--- config.mk ---
export PLATFORM = ihp-sg13g2
export DESIGN_NAME = seq_divider
export DESIGN_NICKNAME = d
export VERILOG_FILES = /design/src/rtl/arith_pkg.sv /design/src/rtl/div_sub_stage.sv /design/src/rtl/seq_divider.sv
export SDC_FILE = /design/constraint.sdc
export NUM_CORES = 1
export LEC_CHECK = 0
export BUFFER_PORTS_ARGS = -buffer_cell sg13g2_buf_2
export CAP_MARGIN = 20
export CORE_MARGIN = 20
export CORE_UTILIZATION = 50
export CTS_BUF_LIST = sg13g2_buf_16
export CTS_CLUSTER_DIAMETER = 100
export DETAILED_ROUTE_END_ITERATION = 8
export PLACE_DENSITY = 0.73
export SLEW_MARGIN = 20
export SYNTH_ARGS = -nofsm -noshare
export SYNTH_HDL_FRONTEND = slang
export SYNTH_HIERARCHICAL = 1
export SYNTH_SLANG_ARGS = --single-unit
--- constraint.sdc ---
create_clock -name clk -period 2 [get_ports clk]
set_input_delay 0.2 -clock clk [delete_from_list [all_inputs] [get_ports clk]]
set_output_delay 0.2 -clock clk [all_outputs]
set_load 0.02 [all_outputs]
--- src/rtl/arith_pkg.sv ---
// arith_pkg: shared FSM states, constants and helpers for the arithmetic unit.
package arith_pkg;
    typedef enum logic [1:0] {IDLE, CALC, DONE} state_e;
    localparam logic [31:0] DIV_ZERO_QUOT = '1;
    function automatic int clog2(input int n);
        int r = 0;
        while ((1 << r) < n) r++;
        return r;
    endfunction
endpackage

--- src/rtl/div_sub_stage.sv ---
// div_sub_stage: ripple subtractor a - b as a + ~b + 1 over full-adder cells.
module div_sub_stage #(
    parameter int WIDTH = 4
) (
    input  logic [WIDTH:0] a,
    input  logic [WIDTH:0] b,
    output logic [WIDTH:0] diff,
    output logic           no_borrow
);
    logic [WIDTH+1:0] c;
    assign c[0] = 1'b1;
    for (genvar i = 0; i <= WIDTH; i++) begin : g_fa
        assign diff[i]  = a[i] ^ ~b[i] ^ c[i];
        assign c[i+1]   = (a[i] & ~b[i]) | (c[i] & (a[i] ^ ~b[i]));
    end
    assign no_borrow = c[WIDTH+1];
endmodule

--- src/rtl/seq_divider.sv ---
// seq_divider: restoring unsigned divider, one quotient bit per clock,
// start/done handshake with divide-by-zero flag.
module seq_divider
    import arith_pkg::*;
#(
    parameter int WIDTH = 4
) (
    input  logic             clk,
    input  logic             rst_n,
    input  logic             start,
    input  logic [WIDTH-1:0] dividend,
    input  logic [WIDTH-1:0] divisor,
    output logic             busy,
    output logic             done,
    output logic [WIDTH-1:0] quotient,
    output logic [WIDTH-1:0] remainder,
    output logic             div_by_zero
);
    localparam int CW = clog2(WIDTH);

    state_e           state_q, state_d;
    logic [WIDTH:0]   r_q, r_d, s, diff;
    logic [WIDTH-1:0] q_q, q_d, dvs_q, dvs_d, quot_q, quot_d, rem_q, rem_d;
    logic [CW-1:0]    cnt_q, cnt_d;
    logic             dbz_q, dbz_d, nb;
    logic             r_top_unused;

    // R is always below the divisor after an iteration, so its top bit never feeds back
    assign r_top_unused = r_q[WIDTH];
    assign s = {r_q[WIDTH-1:0], q_q[WIDTH-1]};

    div_sub_stage #(.WIDTH(WIDTH)) u_sub (
        .a(s),
        .b({1'b0, dvs_q}),
        .diff(diff),
        .no_borrow(nb)
    );

    always_comb begin
        state_d = state_q;
        r_d     = r_q;
        q_d     = q_q;
        dvs_d   = dvs_q;
        cnt_d   = cnt_q;
        quot_d  = quot_q;
        rem_d   = rem_q;
        dbz_d   = dbz_q;
        case (state_q)
            IDLE: if (start) begin
                dvs_d   = divisor;
                q_d     = dividend;
                r_d     = '0;
                cnt_d   = '0;
                dbz_d   = divisor == '0;
                state_d = divisor == '0 ? DONE : CALC;
                if (divisor == '0) begin
                    quot_d = DIV_ZERO_QUOT[WIDTH-1:0];
                    rem_d  = dividend;
                end
            end
            CALC: begin
                r_d   = nb ? diff : s;
                q_d   = {q_q[WIDTH-2:0], nb};
                cnt_d = cnt_q + 1'b1;
                if (cnt_q == CW'(WIDTH - 1)) begin
                    quot_d  = q_d;
                    rem_d   = r_d[WIDTH-1:0];
                    state_d = DONE;
                end
            end
            DONE:    state_d = IDLE;
            default: state_d = IDLE;
        endcase
    end

    always_ff @(posedge clk or negedge rst_n) begin
        if (!rst_n) begin
            state_q <= IDLE;
            r_q     <= '0;
            q_q     <= '0;
            dvs_q   <= '0;
            cnt_q   <= '0;
            quot_q  <= '0;
            rem_q   <= '0;
            dbz_q   <= 1'b0;
        end else begin
            state_q <= state_d;
            r_q     <= r_d;
            q_q     <= q_d;
            dvs_q   <= dvs_d;
            cnt_q   <= cnt_d;
            quot_q  <= quot_d;
            rem_q   <= rem_d;
            dbz_q   <= dbz_d;
        end
    end

    assign busy        = state_q != IDLE;
    assign done        = state_q == DONE;
    assign quotient    = quot_q;
    assign remainder   = rem_q;
    assign div_by_zero = dbz_q;
endmodule

==> summary.txt, run 1 <==
Outcome
  • Status: finished clean

Placed design
  • Port bufs: 21
  • GP Congestion: 0.5173
  • Placed Cells incl. Taps: 141
  • Area post-placement: 2580 um^2
  • HPWL after detailed placement: 2.921 mm

Layout
  • N_diodes: 0
  • Area delta synth->final: 18.24%
  • Fin area: 2823 um^2
  • # nets final: 159
  • Layout fillers: 206
  • Proportion of layout cells with a drive suffix above 1: 19.46%
  • Fin cells: 149

Synth
  • Syn Std Cell Area: 2388 um^2
  • Mean Syn Cell Area: 20.58 um^2
  • Cells after Synth: 116
  • Yosys warnings: 4

Timing
  • Setup TNS: 0 ns
  • Max-fanout violation count: 0
  • RSZ-0062 raised after global routing: false
  • Fmax: 648.0 MHz
  • Period utilization: 77.16%
  • Max Slew Vio Count: 0
  • Final hold vios: 0
  • Worst Skew: 0.001961 ns
  • Normalized max-slew margin: 82.82%
  • Tmin final: 1.543 ns
  • Slew @ Worst Pin: 0.4308 ns
  • # setup viols final: 0

GRT
  • Remaining Overflow, GRT: 0
  • Initial antenna violation count: 0
  • All-Layer GR Usage: 4.650%
  • Largest net degree at the start of global routing: 9
  • Global-route wire length before repair: 5.961 mm
  • Vias in the first global route: 953

Die
  • Row count: 17
  • Core box area: 4411 um^2
  • IO Pins: 22
  • Die area: 11900 um^2
  • Die Height: 109.1 um
  • Die extent in x: 109.1 um
  • Initial Util: 54.13%
  • # Taps: 0

Drt
  • Initial DRC count: 31
  • Avg Vias per Cell: 5.973
  • Avg WL per Cell: 25.34 um
  • Post-Route WL: 3.775 mm
  • Routed Antenna Nets: 0
  • DRC errors left: 0
  • TritonRoute pass-1 iters: 4
  • Via count: 890

Setup path
  • CP Class: flip-flop to flip-flop
  • CP max stage delay: 0.24 ns
  • CP endpoint kind: flip-flop
  • CP Launch Type: flip-flop
  • Crit path required time: 2.02 ns
  • Critical-path cell list: nand2b_1 -> a221oi_1 -> nor3_1 -> o21ai_1 -> a21o_1 -> mux2_1 -> mux2_1 -> mux2_1
  • Crit-path most repeated cell: mux2_1
  • Crit Path Max Fanout: 6
  • Arrival time worst endpoint: 1.56 ns
  • Slowest CP cell: dfrbpq_1

Power
  • P per Cell Area: 893.8 nW/um^2
  • Flop pwr share: 43.9%
  • Clock share of power: 20.6%
  • Switch Pwr: 652.1 uW
  • Lkg Pwr: 0.1218 uW
  • Switching part of the total: 25.84%
  • Int Power: 1871 uW
  • Worst vdd ir: 6795 uV
  • Comb pwr share: 35.5%

Clocking
  • CTS tree: built
  • Post-CTS Setup Bufs: 0
  • Hold_buf cts: 0
  • Number of CTS-inserted buffers: 5
  • CTS resizes: 0
  • Clk Latency, worst-skew pair: 0.14 ns
  • H-tree levels: 2
  • Clock Root Buffer: buf_16
  • CTS max path bufs: 2
  • Clock sink count: 25
  • Clock slew seen by the registers of the worst setup and hold paths: 0.02 ns

Flow run
  • MaxCap Viol Count: 0

Min path
  • Worst hold path type: input port to async pin
## cell type report
class	count	area, um^2	share of cell area [%]
clock buffers	5	226.8	8.033
clock inverters	3	16.33	0.5784
inverters	4	21.77	0.7712
multi-input cells	81	1069	37.85
flip-flops and latches	25	1225	43.38
tie cells	2	14.52	0.5141
repair buffers	29	250.4	8.869
## layout by cell type, fill, tap and decap left out
cell type,instances
mux2_1,27
dfrbpq_1,25
buf_2,22
nand2b_1,7
inv_1,7
buf_1,7
nor2b_1,6
a21o_1,6
o21ai_1,5
buf_16,5
xnor2_1,5
and2_1,4
nor2_1,3
or2_1,2
a221oi_1,2
nor3_1,2
a21oi_1,2
xor2_1,2
tielo,2
nand3_1,1
or4_1,1
a22oi_1,1
nor2_2,1
mux2_2,1
nand2_1,1
nor4_1,1
or3_1,1
## path summary, 6_finish.rpt
check	startpoint	end	slack, ns	cells past startpoint
worst max-delay path	r_q[0]$_DFFE_PN0P_	remainder[0]$_DFFE_PN0P_	0.46	8
max in group asynchronous	rst_n	r_q[1]$_DFFE_PN0P_	1.22	3
worst min register to register	cnt_q[1]$_DFFE_PN0P_	cnt_q[1]$_DFFE_PN0P_	0.31	2
worst max register to register	r_q[0]$_DFFE_PN0P_	remainder[0]$_DFFE_PN0P_	0.46	8
worst min-delay path	rst_n	dvs_q[1]$_DFFE_PN0P_	0.28	1
min in group clk	divisor[0]	dvs_q[0]$_DFFE_PN0P_	0.28	2
## metrics by stage
step | util, % | setup WS [ns] | hold WS (ns) | power, uW
3_3_place_gp | 58.49 | 0.5424 | 0.2874 | 1982
6_report | 64.01 | 0.4568 | 0.2755 | 2523
4_1_cts | 64.01 | 0.4675 | 0.2635 | 2542
2_1_floorplan | - | 0.6647 | 0.2755 | 1819
3_5_place_dp | 58.49 | 0.4810 | 0.3074 | 2013
5_1_grt | 64.01 | 0.3360 | 0.2705 | 2650
## layer usage
layer / track usage, % / wire length [um]
Metal2: 11.72 / 2022
Metal4: 0 / 21
Metal3: 7.406 / 1731
Metal5: 0 / 0
## worst max-delay path, delay by kind of cell (launching register included)
family	cells	cell delay (ns)
flops	1	0.24
simple gates	2	0.18
mux	3	0.45
compound gates	3	0.55
## flip-flops by register name, indices dropped and copies added, names as in the netlist
register,cells
dvs_q,4
q_q,4
quotient,4
r_q,4
remainder,4
cnt_q,2
state_q,2
div_by_zero,1
## power by group through the flow
| stage | clock network, uW | registers (uW) | logic, uW |
|---|---|---|---|
| 3_5_place_dp | 0 | 1120 | 895 |
| 6_report | 520 | 1110 | 896 |
| 4_1_cts | 528 | 1110 | 903 |
| 3_3_place_gp | 0 | 1110 | 876 |
| 2_1_floorplan | 0 | 1130 | 691 |
| 5_1_grt | 544 | 1130 | 976 |
(Power assumes the default switching activity.)
==> inputs of run 2 (changes only) <==
clock period = 1.5 ns   (was 2 ns; I/O delays follow)
==> run 2 against run 1 <==
  * Clock power rose by 32%
  * Largest cell class unchanged
  * Critical endpoint is now remainder[3]$_DFFE_PN0P_
  * Count of clock-buffer cells in the layout did not move
  * Sequential share of layout area fell by 1.3 points
  * Critical path type unchanged
==> summary.txt, run 2 (same netlist as run 1, synthesis figures left out) <==
GRT
  • Initial antenna violation count: 0 (unchanged)
  • Vias in the first global route: 961 (+0.84%)
  • Global-route wire length before repair: 6.156 mm (+3.3%)
  • Remaining Overflow, GRT: 0 (unchanged)
  • All-Layer GR Usage: 4.804% (+0.15 points)
  • Largest net degree at the start of global routing: 9 (unchanged)

Layout
  • N_diodes: 0 (unchanged)
  • Most common cell after layout, fill and taps aside: mux2_1
  • Most frequent cells in the layout: mux2_1, dfrbpq_1, buf_2
  • Area delta synth->final: 22.34%
  • Fin area: 2921 um^2 (+3.5%)
  • Proportion of layout cells with a drive suffix above 1: 21.12% (+1.7 points)
  • # nets final: 171 (+7.5%)

Timing
  • Normalized max-slew margin: 87.97% (+5.2 points)
  • RSZ-0062 raised after global routing: true
  • Max-fanout violation count: 0 (unchanged)
  • Fmax: 682.5 MHz (+5.3%)
  • Final hold vios: 0 (unchanged)
  • Period utilization: 97.68% (+21 points)
  • Tmin final: 1.465 ns (-0.07810 ns)
  • Setup TNS: 0 ns (unchanged)
  • Worst Skew: 0.001616 ns (-0.0003446 ns)
  • Max Slew Vio Count: 0 (unchanged)
  • # setup viols final: 0 (unchanged)
  • Final Hold Slack: 0.2243 ns (-0.05116 ns)
  • Slew @ Worst Pin: 0.3017 ns (-0.1291 ns)

Placed design
  • Port bufs: 21 (unchanged)
  • Area post-placement: 2609 um^2 (+1.1%)
  • GP Congestion: 0.5089 (-1.6%)
  • HPWL after detailed placement: 3.025 mm (+3.5%)

Clocking
  • Hold_buf cts: 0 (unchanged)
  • Clock slew seen by the registers of the worst setup and hold paths: 0.02 ns (about the same)
  • Number of CTS-inserted buffers: 5 (unchanged)
  • H-tree levels: 2 (unchanged)
  • CTS max path bufs: 2 (unchanged)
  • CTS tree: built
  • Clock Root Buffer: buf_16
  • Clock sink count: 25 (unchanged)
  • Clk Latency, worst-skew pair: 0.13 ns (about the same)

Drt
  • DRC errors left: 0 (unchanged)
  • Avg WL per Cell: 24.59 um (-2.9%)
  • Via count: 935 (+5.1%)
  • TritonRoute pass-1 iters: 4 (unchanged)
  • Avg Vias per Cell: 5.807 (-2.8%)
  • Post-Route WL: 3.959 mm (+4.9%)
  • Initial DRC count: 52 (+68%)
  • Routed Antenna Nets: 0 (unchanged)

Flow run
  • MaxCap Viol Count: 0 (unchanged)

Die
  • Die Height: 109.1 um (unchanged)
  • Die extent in x: 109.1 um (unchanged)
  • Row count: 17 (unchanged)
  • Core box area: 4411 um^2 (unchanged)
  • Initial Util: 54.13% (unchanged)
  • Die area: 11900 um^2 (unchanged)
  • # Taps: 0 (unchanged)
  • IO Pins: 22 (unchanged)

Setup path
  • Crit Path Max Fanout: 6 (unchanged)
  • Cell family contributing the most delay on the critical path: compound AO/OA/AOI/OAI gates
  • CP endpoint kind: flip-flop
  • Arrival time worst endpoint: 1.48 ns (-0.08 ns)
  • Crit-path most repeated cell: mux2_1
  • Critical-path cell list: nand2b_1 -> a221oi_1 -> buf_1 -> o21ai_1 -> o21ai_1 -> a21o_2 -> mux2_1 -> mux2_1 -> mux2_1
  • CP Class: flip-flop to flip-flop
  • Slowest CP cell: a221oi_1
  • Crit path buffers/inverters: 1 (+1)
  • CP max stage delay: 0.20 ns (-0.04 ns)
  • Crit path required time: 1.52 ns (-0.50 ns)
  • CP Launch Type: flip-flop

Power
  • P per Cell Area: 1180 nW/um^2 (+32%)
  • Lkg Pwr: 0.1124 uW (-7.7%)
  • Worst vdd ir: 6180 uV (-9.1%)

Min path
  • Worst hold path type: input port to flip-flop

Outcome
  • Status: finished clean
run 2: cell types whose count changed in the layout (fill, tap and decap cells not counted), sizes merged:
cell and change:
buf +12
run 2: worst reg2reg max path, stage delays in order, from the launching register on:
cell and delay (ns):
dfrbpq_2 0.19, nand2b_1 0.10, a221oi_1 0.20, buf_1 0.13
o21ai_1 0.07, o21ai_1 0.06, a21o_2 0.18, mux2_1 0.19
mux2_1 0.13, mux2_1 0.11
run 2: layout make-up:
class | count | area (um^2)
Timing Repair Buffer | 41 | 337.5
Sequential cell | 25 | 1230
Multi-Input combinational cell | 81 | 1074
Clock inverter | 3 | 16.33
Clock buffer | 5 | 226.8
Tie cell | 2 | 14.52
Fill cell | 224 | 1490
Inverter | 4 | 21.77
run 2: power by group:
group	internal [uW]	switching [uW]	total, uW
logic	734	552	1290
registers	1330	137	1470
clock network	491	196	688
total	2560	885	3450
run 2: what timing repair did:
| action | CTS | global route |
|---|---|---|
| hold endpoints to repair | 0 | 0 |
| setup endpoints to repair | 3 | 8 |
| setup buffers | 0 | 8 |
| pin swaps | 0 | 3 |
| resized for setup | 1 | 4 |
run 2: worst paths after layout:
path | start | end | slack, ns | cells past startpoint
min | divisor[3] | dvs_q[3]$_DFFE_PN0P_ | 0.22 | 2
min reg2reg | cnt_q[1]$_DFFE_PN0P_ | cnt_q[1]$_DFFE_PN0P_ | 0.31 | 2
max in group asynchronous | rst_n | quotient[2]$_DFFE_PN0P_ | 0.93 | 2
min in group asynchronous | rst_n | r_q[3]$_DFFE_PN0P_ | 0.27 | 1
max | dvs_q[1]$_DFFE_PN0P_ | remainder[3]$_DFFE_PN0P_ | 0.03 | 9
max reg2reg | dvs_q[1]$_DFFE_PN0P_ | remainder[3]$_DFFE_PN0P_ | 0.03 | 9
run 2: per-stage QoR:
| step | total power (uW) | std cells | worst slack [ns] | utilization [%] |
|---|---|---|---|---|
| 2_1_floorplan | 2425 | 117 | 0.1647 | - |
| 4_1_cts | 3407 | 153 | 0.05459 | 64.71 |
| 3_5_place_dp | 2704 | 145 | -0.009774 | 59.15 |
| 6_report | 3446 | 161 | 0.03487 | 66.23 |
| 5_1_grt | 3637 | 161 | -0.05839 | 66.23 |
| 3_3_place_gp | 2667 | 145 | 0.08092 | 59.15 |
run 2: layer usage:
metal	GRT usage, %	wire (um)	part of all wire (%)	vias to the layer above
Metal1	-	-	-	508
Metal2	11.44	2030	51	410
Metal3	8.150	1823	46	17
Metal4	0	105	2.7	0
Metal5	0	0	0	-
==> inputs of run 3 (changes only) <==
CORE_MARGIN = 24   (was 20)
CTS_CLUSTER_DIAMETER = unset   (was 100)
==> run 3 against run 2 <==
  * Sequential share of layout area rose by 0.069 points
  * Critical endpoint is now remainder[1]$_DFFE_PN0P_
  * Die area grew 15%
  * Cell count is 1.9% lower
  * Combinational power hardly changed
  * Global-route usage fell by 0.42 points
==> summary.txt, run 3 (same netlist as run 1, synthesis figures left out) <==
Outcome
  • Status: finished clean

Clocking
  • Clock sink count: 25 (unchanged)
  • H-tree levels: 2 (unchanged)
  • CTS tree: built
  • Number of CTS-inserted buffers: 5 (unchanged)
  • Hold_buf cts: 0 (unchanged)
  • Clock slew seen by the registers of the worst setup and hold paths: 0.02 ns (about the same)
  • Clock Root Buffer: buf_16
  • Clk Latency, worst-skew pair: 0.13 ns (about the same)
  • CTS max path bufs: 2 (unchanged)

Min path
  • Worst hold path type: input port to flip-flop

Die
  • # Taps: 0 (unchanged)
  • Die Height: 117.1 um (+7.3%)
  • IO Pins: 22 (unchanged)
  • Core box area: 4411 um^2 (unchanged)
  • Initial Util: 54.13% (unchanged)
  • Row count: 17 (unchanged)
  • Die area: 13710 um^2 (+15%)
  • Die extent in x: 117.1 um (+7.3%)

Timing
  • Final worst setup slack: 0.03119 ns (-0.003685 ns)
  • Tmin final: 1.469 ns (+0.003685 ns)
  • # setup viols final: 0 (unchanged)
  • Max-fanout violation count: 0 (unchanged)
  • Final hold vios: 0 (unchanged)
  • Worst Skew: 0.002139 ns (+0.0005233 ns)
  • Normalized max-slew margin: 87.45% (-0.52 points)
  • Max Slew Vio Count: 0 (unchanged)
  • Final Hold Slack: 0.2244 ns (+0.0001270 ns)
  • Period utilization: 97.92% (+0.25 points)
  • Slew @ Worst Pin: 0.3146 ns (+0.01293 ns)
  • Fmax: 680.8 MHz (-0.25%)

Setup path
  • Origin of the worst setup path: dvs_q[1]$_DFFE_PN0P_
  • Worst setup path end: remainder[1]$_DFFE_PN0P_
  • FF-to-FF End: remainder[1]$_DFFE_PN0P_
  • CP Class: flip-flop to flip-flop
  • Worst R2R Path Depth: 9 (unchanged)
  • Critical-path cell list: nand2b_1 -> a221oi_1 -> buf_1 -> nor3_1 -> o21ai_1 -> a21o_2 -> mux2_1 -> mux2_1 -> mux2_1
  • Cell family contributing the most delay on the critical path: compound AO/OA/AOI/OAI gates
  • Slowest CP cell: dfrbpq_2
  • CP Launch Type: flip-flop
  • Stages on worst setup path: 9 (unchanged)
  • Crit Path Max Fanout: 6 (unchanged)
  • Reg-to-reg slack, setup: 0.03 ns (about the same)
  • R2R Path Start: dvs_q[1]$_DFFE_PN0P_
  • Crit-path most repeated cell: mux2_1
  • CP endpoint kind: flip-flop
  • CP max stage delay: 0.19 ns (about the same)
  • Crit path required time: 1.52 ns (about the same)
  • Crit path buffers/inverters: 1 (unchanged)
  • Arrival time worst endpoint: 1.49 ns (about the same)

Drt
  • Wl on Metal2: 2.353 mm (+16%)
  • WL Metal4: 74 um (-30%)
  • Post-Route WL: 4.181 mm (+5.6%)
  • Avg WL per Cell: 26.46 um (+7.6%)
  • TritonRoute pass-1 iters: 4 (unchanged)
  • DRC errors left: 0 (unchanged)
  • Metal3 WL: 1.753 mm (-3.8%)
  • Initial DRC count: 50 (-3.8%)
  • Routed Antenna Nets: 0 (unchanged)
  • DR top layer: Metal4
  • Via count: 910 (-2.7%)
  • Avg Vias per Cell: 5.759 (-0.83%)

Layout
  • Most frequent cells in the layout: mux2_1, dfrbpq_1, buf_2
  • Proportion of layout cells with a drive suffix above 1: 21.52% (+0.40 points)
  • Most common cell after layout, fill and taps aside: mux2_1
  • Fin area: 2912 um^2 (-0.31%)
  • Area delta synth->final: 21.96%
  • N_diodes: 0 (unchanged)
  • Final core occ: 66.02% (-0.21 points)
  • # nets final: 168 (-1.8%)

Flow run
  • MaxCap Viol Count: 0 (unchanged)

Placed design
  • Pre-CTS setup slack: -0.02648 ns (-0.01670 ns)
  • HPWL after detailed placement: 3.216 mm (+6.3%)
  • Port bufs: 21 (unchanged)
  • Area post-placement: 2633 um^2 (+0.90%)
  • GP Congestion: 0.4987 (-2.0%)

GRT
  • All-Layer GR Usage: 4.383% (-0.42 points)
  • Largest net degree at the start of global routing: 9 (unchanged)
  • Vias in the first global route: 969 (+0.83%)
  • Remaining Overflow, GRT: 0 (unchanged)
  • Initial antenna violation count: 0 (unchanged)
  • Global-route wire length before repair: 6.516 mm (+5.8%)

Power
  • Pwr Total: 3475 uW (+0.84%)
  • Worst vdd ir: 8893 uV (+44%)
  • P per Cell Area: 1193 nW/um^2 (+1.2%)
  • Lkg Pwr: 0.1134 uW (+0.88%)
## run 3: changes by cell type in the layout (fill, tap and decap cells not counted), sizes merged
cell,before,now
buf,46,43
## run 3: layout make-up
cell class	instances	area [um^2]
repair buffers	38	333.9
inverters	4	21.77
clock buffers	5	226.8
multi-input cells	81	1070
tie cells	2	14.52
clock inverters	3	16.33
fillers	220	1499
flip-flops and latches	25	1228
## run 3: through the flow
stage	cells	setup TNS [ns]
after CTS	154	0
after global routing	158	-0.2806
final	158	0
after global placement	146	0
after floorplan	117	0
after detailed placement	146	-0.06398
## run 3: worst min path at each step
stage / from / endpoint / slack [ns] / cells past startpoint
after detailed placement: q_q[0]$_DFFE_PN0P_ / q_q[0]$_DFFE_PN0P_ / 0.30 / 2
after floorplan: rst_n / cnt_q[0]$_DFFE_PN0P_ / 0.25 / 0
after global routing: divisor[3] / dvs_q[3]$_DFFE_PN0P_ / 0.23 / 2
final: divisor[3] / dvs_q[3]$_DFFE_PN0P_ / 0.22 / 2
after global placement: state_q[1]$_DFFE_PN0P_ / q_q[0]$_DFFE_PN0P_ / 0.29 / 1
after CTS: divisor[3] / dvs_q[3]$_DFFE_PN0P_ / 0.22 / 2
## run 3: where the power goes
part	switching, uW	internal [uW]	total, uW
clock network	197	491	689
logic	567	748	1310
registers	139	1330	1470
total	903	2570	3470
## run 3: metal layers
metal | vias to the layer above | track usage, %
Metal1 | 503 | -
Metal2 | 399 | 11.30
Metal3 | 8 | 6.760
Metal4 | 0 | 0
Metal5 | - | 0
## run 3: what timing repair did
| item | 4_1_cts | 5_1_grt |
|---|---|---|
| pin swaps | 0 | 2 |
| setup buffers | 0 | 4 |
| resized for setup | 1 | 3 |
| setup endpoints to repair | 4 | 8 |
